===== config.mk =====
export PLATFORM = asap7
export DESIGN_NAME = calc_stack
export DESIGN_NICKNAME = d
export VERILOG_FILES = /design/src/rtl/calc_pkg.sv /design/src/rtl/seq_multiplier.sv /design/src/rtl/calc_stack.sv
export SDC_FILE = /design/constraint.sdc
export NUM_CORES = 1
export LEC_CHECK = 0
export ABC_AREA = 1
export BUFFER_PORTS_ARGS = -buffer_cell BUFx2_ASAP7_75t_R
export CAP_MARGIN = 0
export CORE_UTILIZATION = 50
export CORNER = TC
export CTS_BUF_LIST = BUFx8_ASAP7_75t_R
export DETAILED_ROUTE_END_ITERATION = 16
export PLACE_DENSITY = 0.73
export SYNTH_ARGS = -nofsm -noshare
export SYNTH_HDL_FRONTEND = slang
export SYNTH_HIERARCHICAL = 1
export SYNTH_MINIMUM_KEEP_SIZE = 0
export SYNTH_SLANG_ARGS = --single-unit
export TNS_END_PERCENT = 100

===== constraint.sdc =====
# times in ps, capacitances in fF
create_clock -name clk -period 600 [get_ports clk]
set_clock_uncertainty 15 [all_clocks]
set_input_delay 30 -clock clk [delete_from_list [all_inputs] [get_ports clk]]
set_output_delay 30 -clock clk [all_outputs]
set_load 0.5 [all_outputs]

===== src/rtl/calc_pkg.sv =====
// Shared constants for the stack calculator: opcodes, error codes, default
// stack geometry (also used by picture_generator) and the MUL FSM state type.
package calc_pkg;

    localparam int CALC_WIDTH = 16;
    localparam int CALC_DEPTH = 24;

    localparam logic [2:0] OP_PUSH  = 3'd0;
    localparam logic [2:0] OP_POP   = 3'd1;
    localparam logic [2:0] OP_ADD   = 3'd2;
    localparam logic [2:0] OP_SUB   = 3'd3;
    localparam logic [2:0] OP_MUL   = 3'd4;
    localparam logic [2:0] OP_DUP   = 3'd5;
    localparam logic [2:0] OP_SWAP  = 3'd6;
    localparam logic [2:0] OP_CLEAR = 3'd7;

    localparam logic [1:0] ERR_NONE = 2'd0;
    localparam logic [1:0] ERR_OVF  = 2'd1;
    localparam logic [1:0] ERR_UNF  = 2'd2;
    localparam logic [1:0] ERR_ILL  = 2'd3;

    typedef enum logic {
        S_IDLE = 1'b0,
        S_MUL  = 1'b1
    } fsm_state_t;

endpackage


===== src/rtl/seq_multiplier.sv =====
// Shift-add multiplier producing the low WIDTH bits of a*b.
// A start pulse loads the operands; WIDTH clock edges later the last
// iteration is presented combinationally on product together with done,
// so the caller can capture the result on that same edge.
module seq_multiplier #(
    parameter int WIDTH = 16
) (
    input  logic             clk,
    input  logic             reset,
    input  logic             start,
    input  logic [WIDTH-1:0] a,
    input  logic [WIDTH-1:0] b,
    output logic             done,
    output logic [WIDTH-1:0] product
);

    localparam int CW = $clog2(WIDTH);

    logic [WIDTH-1:0] mcand;
    logic [WIDTH-1:0] mplier;
    logic [WIDTH-1:0] acc;
    logic [WIDTH-1:0] acc_step;
    logic [CW-1:0]    count;
    logic             busy;

    assign acc_step = acc + (mplier[0] ? mcand : '0);
    assign done     = busy && (count == CW'(WIDTH - 1));
    assign product  = acc_step;

    // Load operands on start, then one shift-add iteration per edge while busy.
    always_ff @(posedge clk) begin
        if (reset) begin
            busy  <= 1'b0;
            count <= '0;
        end else if (start) begin
            mcand  <= a;
            mplier <= b;
            acc    <= '0;
            count  <= '0;
            busy   <= 1'b1;
        end else if (busy) begin
            acc    <= acc_step;
            mcand  <= mcand << 1;
            mplier <= mplier >> 1;
            count  <= count + 1'b1;
            if (done) begin
                busy <= 1'b0;
            end
        end
    end

endmodule


===== src/rtl/calc_stack.sv =====
// Operand stack and ALU of the stack calculator. Shift-register stack whose
// registers are presented directly on numbers (TOS in the lowest word).
// Build option CALC_MUL_EN: when defined, opcode MUL runs on a WIDTH-cycle
// sequential multiplier and cmd_ready drops while it works; when undefined,
// MUL is rejected as an illegal op and cmd_ready is tied high.
module calc_stack
    import calc_pkg::*;
#(
    parameter int               WIDTH      = CALC_WIDTH,
    parameter int               DEPTH      = CALC_DEPTH,
    parameter logic [WIDTH-1:0] EMPTY_WORD = '0
) (
    input  logic                   clk,
    input  logic                   reset,
    input  logic                   cmd_valid,
    output logic                   cmd_ready,
    input  logic [2:0]             cmd_op,
    input  logic [WIDTH-1:0]       cmd_data,
    output logic [4:0]             depth,
    output logic [DEPTH*WIDTH-1:0] numbers,
    output logic                   err_pulse,
    output logic [1:0]             err_code
);

    localparam logic [4:0] FULL = 5'(DEPTH);

    logic [WIDTH-1:0] stack     [DEPTH];
    logic [WIDTH-1:0] stack_nxt [DEPTH];
    logic [WIDTH-1:0] shift_up  [DEPTH];
    logic [WIDTH-1:0] shift_dn  [DEPTH];
    logic [4:0]       depth_nxt;
    logic [1:0]       code_nxt;
    logic [1:0]       bad;
    logic             pulse_nxt;
    logic             start_mul;
    logic             accept;
    logic             mul_done;
    logic [WIDTH-1:0] mul_product;

    assign accept = cmd_valid & cmd_ready;

    for (genvar g = 0; g < DEPTH; g++) begin : g_flat
        assign numbers[g*WIDTH +: WIDTH] = stack[g];
    end

`ifdef CALC_MUL_EN
    fsm_state_t state;

    seq_multiplier #(.WIDTH(WIDTH)) u_mul (
        .clk     (clk),
        .reset   (reset),
        .start   (start_mul),
        .a       (stack[1]),
        .b       (stack[0]),
        .done    (mul_done),
        .product (mul_product)
    );

    // IDLE/MUL sequencing; cmd_ready is registered alongside the state.
    always_ff @(posedge clk) begin
        if (reset) begin
            state     <= S_IDLE;
            cmd_ready <= 1'b1;
        end else begin
            case (state)
                S_IDLE: if (start_mul) begin
                    state     <= S_MUL;
                    cmd_ready <= 1'b0;
                end
                S_MUL: if (mul_done) begin
                    state     <= S_IDLE;
                    cmd_ready <= 1'b1;
                end
                default: begin
                    state     <= S_IDLE;
                    cmd_ready <= 1'b1;
                end
            endcase
        end
    end
`else
    assign cmd_ready   = 1'b1;
    assign mul_done    = 1'b0;
    assign mul_product = '0;
`endif

    // Candidate stack images for push-style and pop-style commands.
    always_comb begin
        for (int i = 0; i < DEPTH - 1; i++) begin
            shift_dn[i]     = stack[i+1];
            shift_up[i + 1] = stack[i];
        end
        shift_dn[DEPTH-1] = EMPTY_WORD;
        shift_up[0]       = cmd_data;
    end

    // Legality check and next stack / depth / error state for this cycle.
    always_comb begin
        stack_nxt = stack;
        depth_nxt = depth;
        code_nxt  = err_code;
        pulse_nxt = 1'b0;
        start_mul = 1'b0;
        bad       = ERR_NONE;
        if (mul_done) begin
            stack_nxt    = shift_dn;
            stack_nxt[0] = mul_product;
            depth_nxt    = depth - 5'd1;
        end else if (accept) begin
            case (cmd_op)
                OP_PUSH: if (depth == FULL) bad = ERR_OVF;
                OP_DUP: begin
                    if (depth == 5'd0)      bad = ERR_UNF;
                    else if (depth == FULL) bad = ERR_OVF;
                end
                OP_POP:                  if (depth == 5'd0) bad = ERR_UNF;
                OP_SWAP, OP_ADD, OP_SUB: if (depth < 5'd2)  bad = ERR_UNF;
`ifdef CALC_MUL_EN
                OP_MUL:                  if (depth < 5'd2)  bad = ERR_UNF;
`else
                OP_MUL:                  bad = ERR_ILL;
`endif
                default: bad = ERR_NONE;
            endcase

            if (bad != ERR_NONE) begin
                pulse_nxt = 1'b1;
                code_nxt  = bad;
            end else begin
                code_nxt = ERR_NONE;
                case (cmd_op)
                    OP_PUSH: begin
                        stack_nxt = shift_up;
                        depth_nxt = depth + 5'd1;
                    end
                    OP_DUP: begin
                        stack_nxt    = shift_up;
                        stack_nxt[0] = stack[0];
                        depth_nxt    = depth + 5'd1;
                    end
                    OP_POP: begin
                        stack_nxt = shift_dn;
                        depth_nxt = depth - 5'd1;
                    end
                    OP_SWAP: begin
                        stack_nxt[0] = stack[1];
                        stack_nxt[1] = stack[0];
                    end
                    OP_ADD: begin
                        stack_nxt    = shift_dn;
                        stack_nxt[0] = stack[1] + stack[0];
                        depth_nxt    = depth - 5'd1;
                    end
                    OP_SUB: begin
                        stack_nxt    = shift_dn;
                        stack_nxt[0] = stack[1] - stack[0];
                        depth_nxt    = depth - 5'd1;
                    end
                    OP_MUL: begin
`ifdef CALC_MUL_EN
                        start_mul = 1'b1;
`endif
                    end
                    OP_CLEAR: begin
                        for (int i = 0; i < DEPTH; i++) stack_nxt[i] = EMPTY_WORD;
                        depth_nxt = 5'd0;
                    end
                    default: depth_nxt = depth;
                endcase
            end
        end
    end

    // Stack registers, occupancy and error reporting.
    always_ff @(posedge clk) begin
        if (reset) begin
            for (int i = 0; i < DEPTH; i++) stack[i] <= EMPTY_WORD;
            depth     <= 5'd0;
            err_pulse <= 1'b0;
            err_code  <= ERR_NONE;
        end else begin
            stack     <= stack_nxt;
            depth     <= depth_nxt;
            err_pulse <= pulse_nxt;
            err_code  <= code_nxt;
        end
    end

endmodule


===== asap7_excerpts/config.mk =====
# Excerpt of asap7/config.mk
# The design's config.mk overrides what is set with ?=.
export DONT_USE_CELLS          = *x1p*_ASAP7* *xp*_ASAP7*
export DONT_USE_CELLS          += SDF* ICG*
export PLACE_DENSITY ?= 0.60
export MIN_ROUTING_LAYER       ?= M2
export MIN_CLK_ROUTING_LAYER   ?= M4
export MAX_ROUTING_LAYER       ?= M7

===== asap7_excerpts/tech.lef =====
# Excerpt of asap7/lef/asap7_tech_1x_201209.lef
LAYER M2
  TYPE ROUTING ;
  DIRECTION HORIZONTAL ;
  WIDTH 0.018 ;
  PITCH 0.045 0.036 ;
END M2
LAYER M3
  TYPE ROUTING ;
  DIRECTION VERTICAL ;
  PITCH 0.036 ;
  WIDTH 0.018 ;
END M3
LAYER M4
  TYPE ROUTING ;
  DIRECTION HORIZONTAL ;
  PITCH 0.048 ;
  WIDTH 0.024 ;
END M4
LAYER M5
  TYPE ROUTING ;
  DIRECTION VERTICAL ;
  PITCH 0.048 ;
  WIDTH 0.024 ;
END M5
LAYER M6
  TYPE ROUTING ;
  DIRECTION HORIZONTAL ;
  PITCH 0.064 ;
  WIDTH 0.032 ;
END M6
LAYER M7
  TYPE ROUTING ;
  DIRECTION VERTICAL ;
  PITCH 0.064 ;
  WIDTH 0.032 ;
  TYPE ROUTING ;
  DIRECTION VERTICAL ;
END M7
# Excerpt of asap7/lef/asap7sc7p5t_28_R_1x_220121a.lef
SITE asap7sc7p5t
  CLASS CORE ;
  SIZE 0.054 BY 0.270 ;
END asap7sc7p5t

===== asap7_excerpts/setRC.tcl =====
# Excerpt of asap7/setRC.tcl
# Resistance in kohm and capacitance in fF, per um of wire. Final timing uses extracted values instead.
set_layer_rc -layer M2 -resistance 4.62311E-02 -capacitance 1.84542E-01
set_layer_rc -layer M3 -resistance 3.63251E-02 -capacitance 1.53955E-01
set_layer_rc -layer M4 -resistance 2.03083E-02 -capacitance 1.89434E-01
set_layer_rc -layer M5 -resistance 1.93005E-02 -capacitance 1.71593E-01
set_layer_rc -layer M6 -resistance 1.18619E-02 -capacitance 1.76146E-01
set_layer_rc -layer M7 -resistance 1.25311E-02 -capacitance 1.47030E-01
set_wire_rc -signal -resistance 3.23151E-02 -capacitance 1.73323E-01
set_wire_rc -clock -resistance 5.13971E-02 -capacitance 1.44549E-01

===== asap7_excerpts/cells.lib =====
/* Excerpt of the cell library that the flow read, with its values unchanged. It holds, for a
   selection of cell families, the type with the most instances after synthesis (run 1). Some cells
   of the worst setup path after layout (run 1) are included. Some of that path's arcs have their
   delay table, with only the index points near the path's slews and loads. Of an arc's conditions,
   only those that set its delay on the path are kept. The other tables are samples, cut to their
   first index points. Units and nominal conditions, the same in each file, are given once.
   Everything else is left out. */
/* asap7/lib/NLDM/asap7sc7p5t_AO_RVT_TT_nldm_211120.lib.gz */
library (asap7sc7p5t_AO_RVT_TT_nldm_211120) {
  delay_model : table_lookup;
  capacitive_load_unit (1,ff);
  leakage_power_unit : "1pW";
  time_unit : "1ps";
  voltage_unit : "1V";
  nom_temperature : 25;
  nom_voltage : 0.7;
  operating_conditions (PVT_0P7V_25C) {
    process : 1;
    temperature : 25;
    voltage : 0.7;
  }
  lu_table_template (delay_template_7x7_x1) {
    variable_1 : input_net_transition;
    variable_2 : total_output_net_capacitance;
  }
  cell (AO21x1_ASAP7_75t_R) {
    area : 0.08748;
    leakage_power () {
      value : 121.333;
    }
    pin (Y) {
      direction : output;
      function : "(A1 * A2) + (B)";
      max_capacitance : 46.08;
    }
    pin (A1) {
      direction : input;
      capacitance : 0.556025;
    }
    pin (A2) {
      direction : input;
      capacitance : 0.57002;
    }
    pin (B) {
      direction : input;
      capacitance : 0.570737;
    }
  }
  cell (AOI21x1_ASAP7_75t_R) {
    area : 0.11664;
    pin (Y) {
      direction : output;
      function : "(!A1 * !B) + (!A2 * !B)";
      max_capacitance : 23.04;
      timing () {
        related_pin : "B";
        timing_sense : negative_unate;
        timing_type : combinational;
        when : "(A1 * !A2)";
        cell_rise (delay_template_7x7_x1) {
          index_1 ("10, 20, 40");
          index_2 ("0.36, 0.72");
          values ( \
            "10.3047, 11.7541", \
            "13.0771, 14.8806", \
            "16.8376, 19.17" \
          );
        }
      }
    }
    pin (A1) {
      direction : input;
      capacitance : 1.11252;
    }
    pin (A2) {
      direction : input;
      capacitance : 0.963289;
    }
    pin (B) {
      direction : input;
      capacitance : 1.13437;
    }
  }
}
/* asap7/lib/NLDM/asap7sc7p5t_INVBUF_RVT_TT_nldm_220122.lib.gz */
library (asap7sc7p5t_INVBUF_RVT_TT_nldm_211120) {
  lu_table_template (delay_template_7x7_x1) {
    variable_1 : input_net_transition;
    variable_2 : total_output_net_capacitance;
  }
  cell (BUFx2_ASAP7_75t_R) {
    area : 0.0729;
    leakage_power () {
      value : 136.426;
    }
    pin (Y) {
      direction : output;
      function : "A";
      max_capacitance : 92.16;
    }
    pin (A) {
      direction : input;
      capacitance : 0.534279;
    }
  }
  cell (BUFx6f_ASAP7_75t_R) {
    area : 0.1458;
    pin (Y) {
      direction : output;
      function : "A";
      max_capacitance : 184.32;
      timing () {
        related_pin : "A";
        timing_sense : positive_unate;
        timing_type : combinational;
        cell_fall (delay_template_7x7_x1) {
          index_1 ("160, 320");
          index_2 ("46.08, 92.16, 184.32");
          values ( \
            "74.2953, 99.6163, 150.213", \
            "91.6669, 116.761, 167" \
          );
        }
      }
    }
    pin (A) {
      direction : input;
      capacitance : 1.20287;
    }
  }
  cell (INVx1_ASAP7_75t_R) {
    area : 0.04374;
    leakage_power () {
      value : 51.1588;
    }
    pin (Y) {
      direction : output;
      function : "!A";
      max_capacitance : 46.08;
      timing () {
        related_pin : "A";
        timing_sense : negative_unate;
        timing_type : combinational;
        cell_fall (delay_template_7x7_x1) {
          index_1 ("10, 20, 40");
          index_2 ("1.44, 2.88, 5.76");
          values ( \
            "10.1596, 14.8368, 24.1492", \
            "13.3743, 18.4017, 27.697", \
            "17.8226, 24.5832, 35.049" \
          );
        }
      }
    }
    pin (A) {
      direction : input;
      capacitance : 0.619928;
    }
  }
}
/* asap7/lib/NLDM/asap7sc7p5t_OA_RVT_TT_nldm_211120.lib.gz */
library (asap7sc7p5t_OA_RVT_TT_nldm_211120) {
  lu_table_template (delay_template_7x7_x1) {
    variable_1 : input_net_transition;
    variable_2 : total_output_net_capacitance;
  }
  cell (OA21x2_ASAP7_75t_R) {
    area : 0.10206;
    pin (Y) {
      direction : output;
      function : "(A1 * B) + (A2 * B)";
      max_capacitance : 92.16;
      timing () {
        related_pin : "B";
        timing_sense : positive_unate;
        timing_type : combinational;
        when : "(A1 * !A2)";
        cell_fall (delay_template_7x7_x1) {
          index_1 ("5, 10, 20");
          index_2 ("1.44, 2.88, 5.76");
          values ( \
            "16.9089, 19.8966, 25.0504", \
            "18.7101, 21.695, 26.8477", \
            "22.3075, 25.2924, 30.4652" \
          );
        }
      }
    }
    pin (A1) {
      direction : input;
      capacitance : 0.554684;
    }
    pin (A2) {
      direction : input;
      capacitance : 0.584891;
    }
    pin (B) {
      direction : input;
      capacitance : 0.572654;
    }
  }
}
/* asap7/lib/NLDM/asap7sc7p5t_SEQ_RVT_TT_nldm_220123.lib */
library (asap7sc7p5t_SEQ_RVT_TT_nldm_220123) {
  lu_table_template (delay_template_7x7) {
    variable_1 : input_net_transition;
    variable_2 : total_output_net_capacitance;
  }
  power_lut_template (passive_power_template_7x1) {
    variable_1 : input_transition_time;
  }
  cell (DFFHQNx1_ASAP7_75t_R) {
    area : 0.2916;
    leakage_power () {
      value : 229.737;
    }
    pin (QN) {
      direction : output;
      function : "IQN";
      max_capacitance : 46.08;
      timing () {
        related_pin : "CLK";
        timing_sense : non_unate;
        timing_type : rising_edge;
        cell_rise (delay_template_7x7) {
          index_1 ("5, 10, 20");
          index_2 ("2.88, 5.76");
          values ( \
            "59.6949, 73.0025", \
            "61.4278, 74.7336", \
            "64.6866, 77.9935" \
          );
        }
      }
    }
    pin (CLK) {
      direction : input;
      capacitance : 0.474736;
      internal_power () {
        when : "(!D * !QN)";
        fall_power (passive_power_template_7x1) {
          index_1 ("5, 10");
          values ( \
            "0.573837, 0.570405" \
          );
        }
      }
    }
    pin (D) {
      direction : input;
      capacitance : 0.558822;
    }
    ff (IQN,IQNN) {
      clocked_on : "CLK";
      next_state : "!D";
    }
  }
}
/* asap7/lib/NLDM/asap7sc7p5t_SIMPLE_RVT_TT_nldm_211120.lib.gz */
library (asap7sc7p5t_SIMPLE_RVT_TT_nldm_211120) {
  lu_table_template (delay_template_7x7_x1) {
    variable_1 : input_net_transition;
    variable_2 : total_output_net_capacitance;
  }
  cell (NAND2x1_ASAP7_75t_R) {
    area : 0.08748;
    pin (Y) {
      direction : output;
      function : "(!A) + (!B)";
      max_capacitance : 46.08;
      timing () {
        related_pin : "A";
        timing_sense : negative_unate;
        timing_type : combinational;
        cell_rise (delay_template_7x7_x1) {
          index_1 ("10, 20");
          index_2 ("2.88, 5.76, 11.52");
          values ( \
            "20.9162, 32.3863, 55.2153", \
            "24.5881, 36.0576, 58.8838" \
          );
        }
      }
    }
    pin (A) {
      direction : input;
      capacitance : 0.990183;
    }
    pin (B) {
      direction : input;
      capacitance : 0.990331;
    }
  }
  cell (OR3x1_ASAP7_75t_R) {
    area : 0.08748;
    pin (Y) {
      direction : output;
      function : "(A) + (B) + (C)";
      max_capacitance : 46.08;
      timing () {
        related_pin : "A";
        timing_sense : positive_unate;
        timing_type : combinational;
        cell_fall (delay_template_7x7_x1) {
          index_1 ("10, 20, 40");
          index_2 ("0.72, 1.44");
          values ( \
            "26.7856, 30.3813", \
            "29.6559, 33.2429", \
            "35.1281, 38.7962" \
          );
        }
      }
    }
    pin (A) {
      direction : input;
      capacitance : 0.591509;
    }
    pin (B) {
      direction : input;
      capacitance : 0.553062;
    }
    pin (C) {
      direction : input;
      capacitance : 0.553348;
    }
  }
}

**The excerpt's cells in the synthesized netlist (run 1)**

Instances and area:

| cell | number | area (µm²) |
|---|---|---|
| AO21x1 | 1006 | 88.005 |
| INVx1 | 437 | 19.114 |
| DFFHQNx1 | 392 | 114.307 |
| AOI21x1 | 361 | 42.107 |
| BUFx2 | 197 | 14.361 |
| OA21x2 | 94 | 9.594 |
| NAND2x1 | 59 | 5.161 |
| BUFx6f | 7 | 1.021 |
| OR3x1 | 7 | 0.612 |
| types not in the excerpt (25) | 292 | 33.447 |
| all cells | 2852 | 327.729 |

**Cell delays on the worst setup path of the routed design (run 1)**

With extracted wires. A load is pins plus wire; the timer also models wire resistance, so a delay can differ from the table's value at that load.

- Path kind: register -> register
- Launch clock arrival: 86.9 ps

Arcs:

| cell | timing arc | edges | wire delay to the input (ps) | input slew (ps) | fanout | output load (fF) | cell delay (ps) | output arrival (ps) |
|---|---|---|---|---|---|---|---|---|
| DFFHQNx1 | CLK to QN | rise to rise | 0.0 | 14.4 | 3 | 3.47 | 65.4 | 152.3 |
| AND2x2 | B to Y | rise to rise | 0.3 | 43.0 | 1 | 0.84 | 28.2 | 180.7 |
| INVx1 | A to Y | rise to fall | 0.1 | 10.1 | 2 | 1.56 | 10.5 | 191.3 |
| OR3x1 | A to Y | fall to fall | 0.1 | 13.3 | 1 | 0.70 | 27.6 | 219.1 |
| AO21x1 | B to Y | fall to fall | 0.1 | 11.9 | 2 | 1.30 | 24.9 | 244.1 |
| OA21x2 | B to Y | fall to fall | 0.1 | 13.7 | 1 | 0.97 | 19.1 | 263.3 |
| NAND2x1 | A to Y | fall to rise | 0.0 | 11.3 | 2 | 3.02 | 21.8 | 285.2 |
| NOR2x2 | B to Y | rise to fall | 0.2 | 33.7 | 18 | 18.29 | 42.6 | 328.0 |
| NAND2x2 | B to Y | fall to rise | 3.7 | 76.8 | 16 | 17.40 | 64.9 | 396.7 |
| INVx8 | A to Y | rise to fall | 4.1 | 95.9 | 62 | 64.93 | 40.6 | 441.5 |
| BUFx6f | A to Y | fall to fall | 50.7 | 177.9 | 55 | 52.33 | 62.6 | 554.7 |
| AO21x1 | A1 to Y | fall to fall | 36.9 | 133.8 | 1 | 1.37 | 47.5 | 639.1 |
| AOI21x1 | B to Y | fall to rise | 0.1 | 17.4 | 1 | 0.71 | 14.0 | 653.3 |

- Arrival: 653.3 ps
- Required time: 649.6 ps
- Path slack: -3.7 ps

==> results of run 1 <==
metal layers:
layer | vias to the layer above | GRT usage (%) | part of all wire, % | wire, um
M3 | 2377 | 27.5 | 47 | 4410
M7 | - | 0 | 0 | 0
M1 | 10200 | - | - | -
M2 | 14800 | 34.3 | 36 | 3380
M5 | 0 | 2.60 | 2.8 | 264
M6 | 0 | 0 | 0 | 0
M4 | 326 | 4.08 | 13 | 1230
worst max path at each step:
stage	from	endpoint	depth (start not counted)
floorplan	numbers[0]	numbers[11]	14
global placement	cmd_op[1]	numbers[171]	13
detailed placement	cmd_op[2]	numbers[7]	15
CTS	depth[2]	numbers[9]	14
global route	depth[2]	numbers[177]	12
finish	depth[2]	numbers[192]	12
cells in the mapped netlist, drive strengths merged:
cell | count | area (um^2)
OR5 | 1 | 0.117
AND3 | 5 | 0.437
NAND3 | 18 | 2.89
TIEHI | 1 | 0.0437
NOR2 | 53 | 4.75
AOI211 | 2 | 0.350
AOI221 | 7 | 1.43
XNOR2 | 4 | 0.642
AO221 | 3 | 0.437
FA | 3 | 0.612
OAI21 | 43 | 5.02
OA211 | 22 | 2.57
INV | 442 | 19.4
OR2 | 1 | 0.0875
AO32 | 33 | 3.85
NAND2 | 60 | 5.31
OA21 | 94 | 9.59
BUF | 256 | 20.0
XOR2 | 18 | 2.89
DFFHQN | 392 | 114
OR3 | 7 | 0.612
AOI21 | 361 | 42.1
NOR3 | 6 | 0.962
AND2 | 13 | 1.20
AO21 | 1007 | 88.1
cells in the final DEF, fill, tap and decap left out, types with 3 or more instances in the layout:
| cell | synthesis | layout |
|---|---|---|
| AO21x1 | 1006 | 1005 |
| BUFx2 | 197 | 470 |
| INVx1 | 437 | 453 |
| DFFHQNx1 | 392 | 392 |
| AOI21x1 | 361 | 361 |
| OA21x2 | 94 | 94 |
| BUFx8 | 0 | 60 |
| NAND2x1 | 59 | 59 |
| NOR2x1 | 51 | 51 |
| OAI21x1 | 43 | 43 |
| AO32x1 | 33 | 33 |
| OA211x2 | 22 | 22 |
| NAND3x1 | 18 | 18 |
| XOR2x2 | 18 | 18 |
| BUFx6f | 7 | 18 |
| BUFx3 | 50 | 17 |
| AND2x2 | 12 | 12 |
| OR3x1 | 7 | 7 |
| AOI221x1 | 7 | 7 |
| INVx2 | 3 | 6 |
| NOR3x1 | 6 | 6 |
| AND3x1 | 5 | 5 |
| INVx3 | 2 | 4 |
| XNOR2x2 | 4 | 4 |
| AO221x1 | 3 | 3 |
| FAx1 | 3 | 3 |
report_power, final:
group | leakage, nW | internal, mW | switching [mW] | total [mW]
registers | 88.0 | 0.917 | 0.116 | 1.03
logic | 206 | 0.375 | 0.448 | 0.823
clock network | 14.9 | 0.339 | 0.285 | 0.624
layout make-up:
class / count / area [um^2]
Fill cell: 3401 / 283
Multi-Input combinational cell: 1761 / 174
Sequential cell: 392 / 114
Timing Repair Buffer: 508 / 39.0
Inverter: 442 / 19.6
Clock buffer: 59 / 10.3
Tap cell: 236 / 6.88
Clock inverter: 24 / 1.15
Tie cell: 1 / 0.0437
registers in the layout (all words and copies together) (netlist names):
| signal | cells |
|---|---|
| depth | 5 |
| err_code | 2 |
| err_pulse | 1 |
| numbers | 384 |
cell families after synthesis:
group | synth area share [%]
compound gates | 46.8
xor+xnor | 1.08
fa+ha+maj | 0.187
buf+inv | 12.0
flops | 34.9
other cells | 0.0133
simple gates | 4.99
worst max-delay path: stages, from the launching register on:
cell      delay (ps)
DFFHQNx1          65
AND2x2            28
INVx1             11
OR3x1             28
AO21x1            25
OA21x2            19
NAND2x1           22
NOR2x2            43
NAND2x2           65
INVx8             41
BUFx6f            63
AO21x1            48
AOI21x1           14
what timing repair did:
| item | 4_1_cts | 5_1_grt |
|---|---|---|
| setup buffers | 0 | 0 |
| setup endpoints to repair | 0 | 0 |
| hold buffers | 58 | 0 |
| endpoints found under the hold margin | 92 | 0 |
==> results.ini, run 1 <==
[floorplanning]
die_w_um=27.6
initial_core_util_pct=50.6
fp-row-count=94
die_h_um=27.6
coreArea_um2=648
ioPinCount=415
die-area_um2=762

[routing]
viasPerCell=8.10
drc=0
routed_wl_mm=9.29
num_vias=27700
postRouteAntennaNets=0
drt-initial-drc-count=897
wire_per_inst_um=2.71
drtPass1Iterations=4

[critical_path]
timing.rr.start=depth[2]
critPathRequiredTime_ps=650
worst-endpoint-arrival_ps=653
r2r-end=numbers[192]
worstSetupPathType=flop to flop
crit_path_start_kind=flop
critPathMaxFanout=62
r2r_setup_slack_ps=-4
reg2reg_depth=12
worstSetupEndpointType=flop

[status]
violations=max-slew violations, negative setup slack
status=finished, violations left

[global_route]
gr-total-overflow=0
grt_pass1_vias=24900
grt_pass1_wl_mm=14.0
track_usage_pct=14.0
grt_max_degree=184

[cts]
clk_pin_slew_ps=15
insertion_delay_ps=89
cts_resized=0
cts_buffers=49
clock_sinks=392
root_buffer=BUFx8
cts_tree=done
clock_path_buffers=3
htreeDepth=2

[pwr]
p_total_mw=2.48
power.density_nw_per_um2=6790
p_leak_nw=309
irDropWorstVdd_mv=2.40

[yosys]
avgSynthCellArea_um2=0.115
synth_fp_nets=2877
synth-seq-cells=392
yosysUniqueCellTypes=34
yosysSeqAreaShare_pct=34.9
yosys_warnings=32
netlist_instances=2852
synth.cell_area_um2=328

[min_path]
min_path_cells=4
hold_start=reset
min_to=numbers[203]
hp-class=input port to flop

[sta]
final.setup.tns_ps=-25.1
drv_slew=235
setup_violations=13
min_period_ps=604
maxClockFrequency_mhz=1660
hold_ws_ps=4.29
rsz0062_at_grt=no
tightest_slew_ps=590
slew_headroom_pct=-84.2
finalWorstSetupSlack_ps=-3.73
finalHoldViolations=0
post-route-period-util_pct=101

[placement]
place_congestion=0.594
place_inst=3282
dpl_cell_area_um2=350
port_buffers=413
pre_cts_ws_ps=43.0
dp.final_hpwl_mm=6.39

[final_layout]
nets=3180
post-route-util_pct=56.3
design_area_um2=365
diodes=0
syn_to_final_growth_pct=11.5
final_cells=3423
drive_gt1_share_pct=23.1

[run]
max-cap-violations=0

(Power assumes the default switching activity.)
==> run 2: changes to the inputs <==
PLACE_DENSITY = 0.78   (was 0.73)
==> run 2 against run 1 <==
  * Sequential power barely moved
  * Utilization down 0.13 points
  * Critical path type unchanged
  * Worst hold slack worse by 3.0 ps
  * The run ends with max-slew violations unresolved
  * Largest cell class unchanged
  * Combinational power about the same
  * Highest routed layer unchanged
  * Worst setup slack improved by 33 ps
  * Die area unchanged
  * Via count is essentially flat
  * Cell count shrank 0.32%
  * Sequential cell count is the same
  * Routed wire length down 1.6%
==> results.ini, run 2 (same netlist as run 1, synthesis figures left out) <==
[critical_path]
worstSetupPathType=flop to flop
reg2reg_depth=12  ; unchanged
crit_start=depth[1]
r2r_setup_slack_ps=29  ; +33 ps
worstSetupEndpointType=flop
crit_path_start_kind=flop
critPathMaxFanout=88  ; +42%
critPathRequiredTime_ps=653  ; +4 ps
r2r-end=numbers[170]
worst-endpoint-arrival_ps=624  ; -29 ps
worstSetupEndpoint=numbers[170]
timing.rr.start=depth[1]

[cts]
cts_resized=0  ; unchanged
clock_path_buffers=3  ; unchanged
cts_buffers=48  ; -2.0%
insertion_delay_ps=88  ; about the same
root_buffer=BUFx8
htreeDepth=2  ; unchanged
clk_pin_slew_ps=16  ; about the same
clock_sinks=392  ; unchanged
cts_tree=done

[routing]
drt-initial-drc-count=809  ; -9.8%
top_layer=M5
routed_wl_mm=9.14  ; -1.6%
num_vias=27700  ; +0.072%
postRouteAntennaNets=0  ; unchanged
wl_m2_mm=3.31  ; -2.1%
wire_per_inst_um=2.68  ; -1.3%
dr_wl_m4_mm=1.19  ; -3.1%
drtPass1Iterations=4  ; unchanged
viasPerCell=8.13  ; +0.39%
dr_wl_m3_mm=4.39  ; -0.48%
drc=0  ; unchanged

[status]
violations=max-slew violations
status=finished, violations left

[final_layout]
post-route-util_pct=56.2  ; -0.13 points
nets=3172  ; -0.25%
diodes=0  ; unchanged
syn_to_final_growth_pct=11.2
final_cell_mix=AO21x1 (1,005), BUFx2 (468), INVx1 (453)
final_cells=3412  ; -0.32%
layout_commonest_cell=AO21x1
drive_gt1_share_pct=22.9  ; -0.27 points
largest_register_ffs=384  ; unchanged

[pwr]
switchingPower_mw=0.846  ; -0.47%
p_sw_share_pct=34.2  ; about the same
p_leak_nw=308  ; -0.21%
p_seq_share_pct=41.9  ; +0.3 points
power.density_nw_per_um2=6780  ; -0.24%
p_int_mw=1.62  ; -0.45%
irDropWorstVdd_mv=2.23  ; -7.0%
pwr-share-comb_pct=33.3  ; about the same
p_clk_share_pct=24.9  ; -0.3 points

[min_path]
hp-class=input port to flop

[sta]
slew_headroom_pct=-14.1  ; +70 points
setup_violations=0  ; -13
min_period_ps=571  ; -33.0 ps
finalHoldViolations=0  ; unchanged
final.setup.tns_ps=0  ; +25.1 ps
tightest_slew_ps=365  ; -225 ps
maxClockFrequency_mhz=1750  ; +5.8%
drv_slew=120  ; -49%
rsz0062_at_grt=no
post-route-period-util_pct=95.1  ; -5.5 points

[placement]
place_inst=3276  ; -0.18%
dp.final_hpwl_mm=6.33  ; -0.84%
port_buffers=413  ; unchanged
place_congestion=0.608  ; +2.4%

[global_route]
grt_pass1_vias=24800  ; -0.27%
grt_max_degree=161  ; -13%
track_usage_pct=13.7  ; -0.28 points
grt_pass1_wl_mm=13.7  ; -2.1%
gr-total-overflow=0  ; unchanged

[floorplanning]
ioPinCount=415  ; unchanged
coreArea_um2=648  ; unchanged
die-area_um2=762  ; unchanged
die_h_um=27.6  ; unchanged
die_w_um=27.6  ; unchanged
initial_core_util_pct=50.6  ; unchanged
fp-row-count=94  ; unchanged

[run]
max-cap-violations=0  ; unchanged

==> run 2: changes by cell type in the layout (fill, tap and decap cells not counted), moves of 2 or more <==
cell | previous run | this run
INVx3 | 4 | 2
BUFx6f | 18 | 12
INVx2 | 6 | 4
BUFx2 | 470 | 468
==> run 2: power by group through the flow <==
stage / Combinational, mW / Sequential [mW] / Clock (mW)
after floorplan: 0.656 / 1.02 / 0
after global placement: 0.790 / 1.05 / 0
after detailed placement: 0.801 / 1.05 / 0
after CTS: 0.812 / 1.03 / 0.611
after global routing: 0.855 / 1.04 / 0.638
final: 0.822 / 1.03 / 0.614
==> run 2: worst min path at each step <==
stage / startpoint / to / slack, ps / cells past startpoint
detailed placement: numbers[364] / numbers[364] / 38 / 1
finish: reset / numbers[162] / 1 / 4
global route: reset / numbers[162] / 1 / 4
CTS: cmd_data[5] / numbers[5] / 1 / 5
floorplan: cmd_valid / err_pulse / 18 / 1
global placement: numbers[362] / numbers[362] / 38 / 1
==> run 2: cell type report <==
| type | count | area [um^2] |
|---|---|---|
| Fill cell | 3313 | 284 |
| Multi-Input combinational cell | 1761 | 174 |
| Sequential cell | 392 | 114 |
| Timing Repair Buffer | 501 | 38.5 |
| Inverter | 442 | 19.6 |
| Clock buffer | 58 | 10.1 |
| Tap cell | 236 | 6.88 |
| Clock inverter | 21 | 0.977 |
| Tie cell | 1 | 0.0437 |
==> run 2: critical path, cell delays in order, from the launching register on <==
cell	delay [ps]
DFFHQNx1	65
AND2x2	31
INVx1	12
OR3x1	17
AO21x1	18
OA21x2	24
NAND2x1	16
NOR2x2	45
NAND2x2	49
BUFx10	50
BUFx24	57
AO21x1	52
AOI21x1	16
==> run 2: what timing repair did <==
action                                 CTS  global route
hold buffers                            56             0
endpoints found under the hold margin   31             0
setup buffers                            0             0
==> run 2: stage by stage <==
stage / hold slack (ps) / total power [mW] / instance area, um^2 / worst slack, ps
2_1_floorplan: 17.6 / 1.68 / 328 / 169
3_3_place_gp: 37.6 / 1.84 / 349 / 42.1
3_5_place_dp: 38.5 / 1.86 / 349 / 33.1
4_1_cts: 1.22 / 2.45 / 364 / 69.3
5_1_grt: 1.21 / 2.53 / 364 / 26.3
6_report: 1.30 / 2.47 / 364 / 29.3
==> run 2: per-layer routing <==
metal / vias up / track usage [%]
M1: 10200 / -
M2: 14900 / 33.3
M3: 2344 / 27.3
M4: 308 / 3.93
M5: 0 / 2.53
M6: 0 / 0
M7: - / 0
==> run 3: changes to the inputs <==
CORE_UTILIZATION = 40   (was 50)
PLACE_DENSITY = 0.66   (was 0.78)
==> run 3 against run 2 <==
  * Critical path type unchanged
  * Worst hold slack gained 7.9 ps
  * Sequential power is essentially flat
  * Total power grew 0.59%
  * Utilization shrank 11 points
  * Sequential cell count is the same
  * Combinational power is essentially flat
  * Cell area grew 0.93%
  * Critical endpoint is now numbers[9]
  * Critical path depth grew 2
  * Highest routed layer is now M6
  * The run now ends clean
  * Sequential share of layout area shrank 0.29 points
==> results.ini, run 3 (same netlist as run 1, synthesis figures left out) <==
[status]
status=finished clean

[critical_path]
critPathRequiredTime_ps=660  ; +7 ps
crit_buf_inv=5  ; +2
slowest_delay_ps=78  ; +13 ps
worst-endpoint-arrival_ps=637  ; +13 ps
worstSetupPathType=flop to flop
slowest_stage=INVx2
worstSetupEndpointType=flop
path_cells=AND2x2 -> INVx1 -> OR3x1 -> AO21x1 -> OA21x2 -> NAND2x1 -> NOR2x2 -> INVx3 -> NOR2x1 -> INVx2 -> AOI221x1 -> BUFx2 -> AOI221x1 -> BUFx2
crit_path_start_kind=flop
critPathMaxFanout=19  ; -78%
cpLargestDelayFamily=buffers and inverters

[cts]
insertion_delay_ps=90  ; +2 ps
cts_buffers=50  ; +4.2%
clock_sinks=392  ; unchanged
root_buffer=BUFx8
clock_path_buffers=3  ; unchanged
clk_pin_slew_ps=15  ; about the same
cts_tree=done
htreeDepth=2  ; unchanged

[floorplanning]
coreArea_um2=810  ; +25%
fp-row-count=105  ; +12%
initial_core_util_pct=40.5  ; -10 points
ioPinCount=415  ; unchanged
die-area_um2=938  ; +23%
die_w_um=30.6  ; +11%
die_h_um=30.6  ; +11%

[routing]
viasPerCell=7.84  ; -3.5%
wire_per_inst_um=2.77  ; +3.4%
num_vias=27100  ; -2.3%
postRouteAntennaNets=0  ; unchanged
routed_wl_mm=9.57  ; +4.7%
drtPass1Iterations=4  ; unchanged
drc=0  ; unchanged
drt-initial-drc-count=880  ; +8.8%

[pwr]
switchingPower_mw=0.851  ; +0.61%
p_int_mw=1.63  ; +0.58%
p_seq_share_pct=41.7  ; -0.2 points
p_leak_nw=312  ; +1.3%
pwr-share-comb_pct=33.0  ; -0.3 points
p_sw_share_pct=34.3  ; about the same
irDropWorstVdd_mv=1.89  ; -15%
power.density_nw_per_um2=6750  ; -0.34%
p_clk_share_pct=25.3  ; +0.4 points

[final_layout]
largest_register_ffs=384  ; unchanged
final_cell_mix=AO21x1 (1,005), BUFx2 (473), INVx1 (451)
post-route-util_pct=45.4  ; -11 points
drive_gt1_share_pct=23.3  ; +0.45 points
diodes=0  ; unchanged
nets=3188  ; +0.50%
syn_to_final_growth_pct=12.2
num-fill-cells=4345  ; +31%
layout_commonest_cell=AO21x1

[global_route]
gr-total-overflow=0  ; unchanged
grt_pass1_wl_mm=14.0  ; +2.3%
track_usage_pct=11.7  ; -2.0 points
grt_pass1_vias=23700  ; -4.3%
grt_max_degree=170  ; +5.6%

[sta]
maxClockFrequency_mhz=1730  ; -1.1%
post-route-period-util_pct=96.1  ; +1.0 points
final.setup.tns_ps=0  ; unchanged
slew_headroom_pct=21.6  ; +36 points
finalHoldViolations=0  ; unchanged
rsz0062_at_grt=no
finalWorstSetupSlack_ps=23.1  ; -6.19 ps
min_period_ps=577  ; +6.19 ps
tightest_slew_ps=251  ; -114 ps
hold_ws_ps=9.25  ; +7.94 ps
drv_slew=0  ; -100%
setup_violations=0  ; unchanged

[min_path]
hp-class=input port to flop

[placement]
port_buffers=413  ; unchanged
place_congestion=0.603  ; -0.72%
dp.final_hpwl_mm=6.56  ; +3.6%
pre_cts_ws_ps=48.2  ; +15.1 ps

[run]
max-cap-violations=0  ; unchanged

[run 3: cell count changes in the layout (fill, tap and decap cells not counted)]
cell	before	now
BUFx2	468	473
BUFx10	3	6
BUFx24	1	3
BUFx3	16	18
BUFx6f	12	14
INVx1	453	451
INVx3	2	4
BUFx8	59	60
INVx2	4	5
[run 3: power by group through the flow]
| stage | logic, mW | registers [mW] | clock network [mW] |
|---|---|---|---|
| 2_1_floorplan | 0.656 | 1.02 | 0 |
| 5_1_grt | 0.860 | 1.04 | 0.658 |
| 3_3_place_gp | 0.802 | 1.06 | 0 |
| 3_5_place_dp | 0.804 | 1.06 | 0 |
| 4_1_cts | 0.816 | 1.03 | 0.630 |
| 6_report | 0.820 | 1.04 | 0.627 |
[run 3: cell type report]
cell class,instances,area (um^2),area share [%]
repair buffers,515,40.8,11.1
well taps,263,7.67,2.08
clock buffers,59,10.3,2.81
multi-input cells,1761,174,47.3
clock inverters,22,1.09,0.297
flip-flops and latches,392,114,31.1
tie cells,1,0.0437,0.0119
inverters,442,19.6,5.34
[run 3: final timing paths]
| path | from | end | slack [ps] | depth (start not counted) |
|---|---|---|---|---|
| worst max-delay path | depth[2] | numbers[9] | 23 | 14 |
| worst min-delay path | cmd_op[1] | numbers[4] | 9 | 4 |
| worst max register to register | depth[2] | numbers[9] | 23 | 14 |
| worst min register to register | numbers[364] | numbers[364] | 38 | 1 |
[run 3: per-stage QoR]
step,area (um^2),power (mW),cells
floorplan,328,1.68,2852
global placement,351,1.86,3310
detailed placement,351,1.86,3310
CTS,367,2.48,3452
global route,368,2.56,3455
finish,368,2.48,3455
[run 3: worst reg2reg max path: cells and delay by family, from the launching register on]
kind | cells | stage delay (ps)
AOI/OAI and AO/OA | 4 | 95
buffers and inverters | 5 | 196
DFF | 1 | 65
and+or+nand+nor | 5 | 191
[run 3: what timing repair did]
item / CTS / global route
setup endpoints to repair: 0 / 0
setup buffers: 0 / 0
hold buffers: 61 / 0
resized for setup: 0 / 0
hold endpoints to repair: 64 / 0
[run 3: metal layers]
| layer | wire, um | global-route usage, % | vias to the layer above | part of all wire (%) |
|---|---|---|---|---|
| M7 | 0 | 0 | - | 0 |
| M6 | 4 | 0 | 0 | 0.042 |
| M5 | 243 | 1.93 | 2 | 2.5 |
| M4 | 1070 | 3.34 | 296 | 11 |
| M3 | 4410 | 22.2 | 1833 | 46 |
| M2 | 3840 | 29.8 | 14700 | 40 |
| M1 | - | - | 10200 | - |
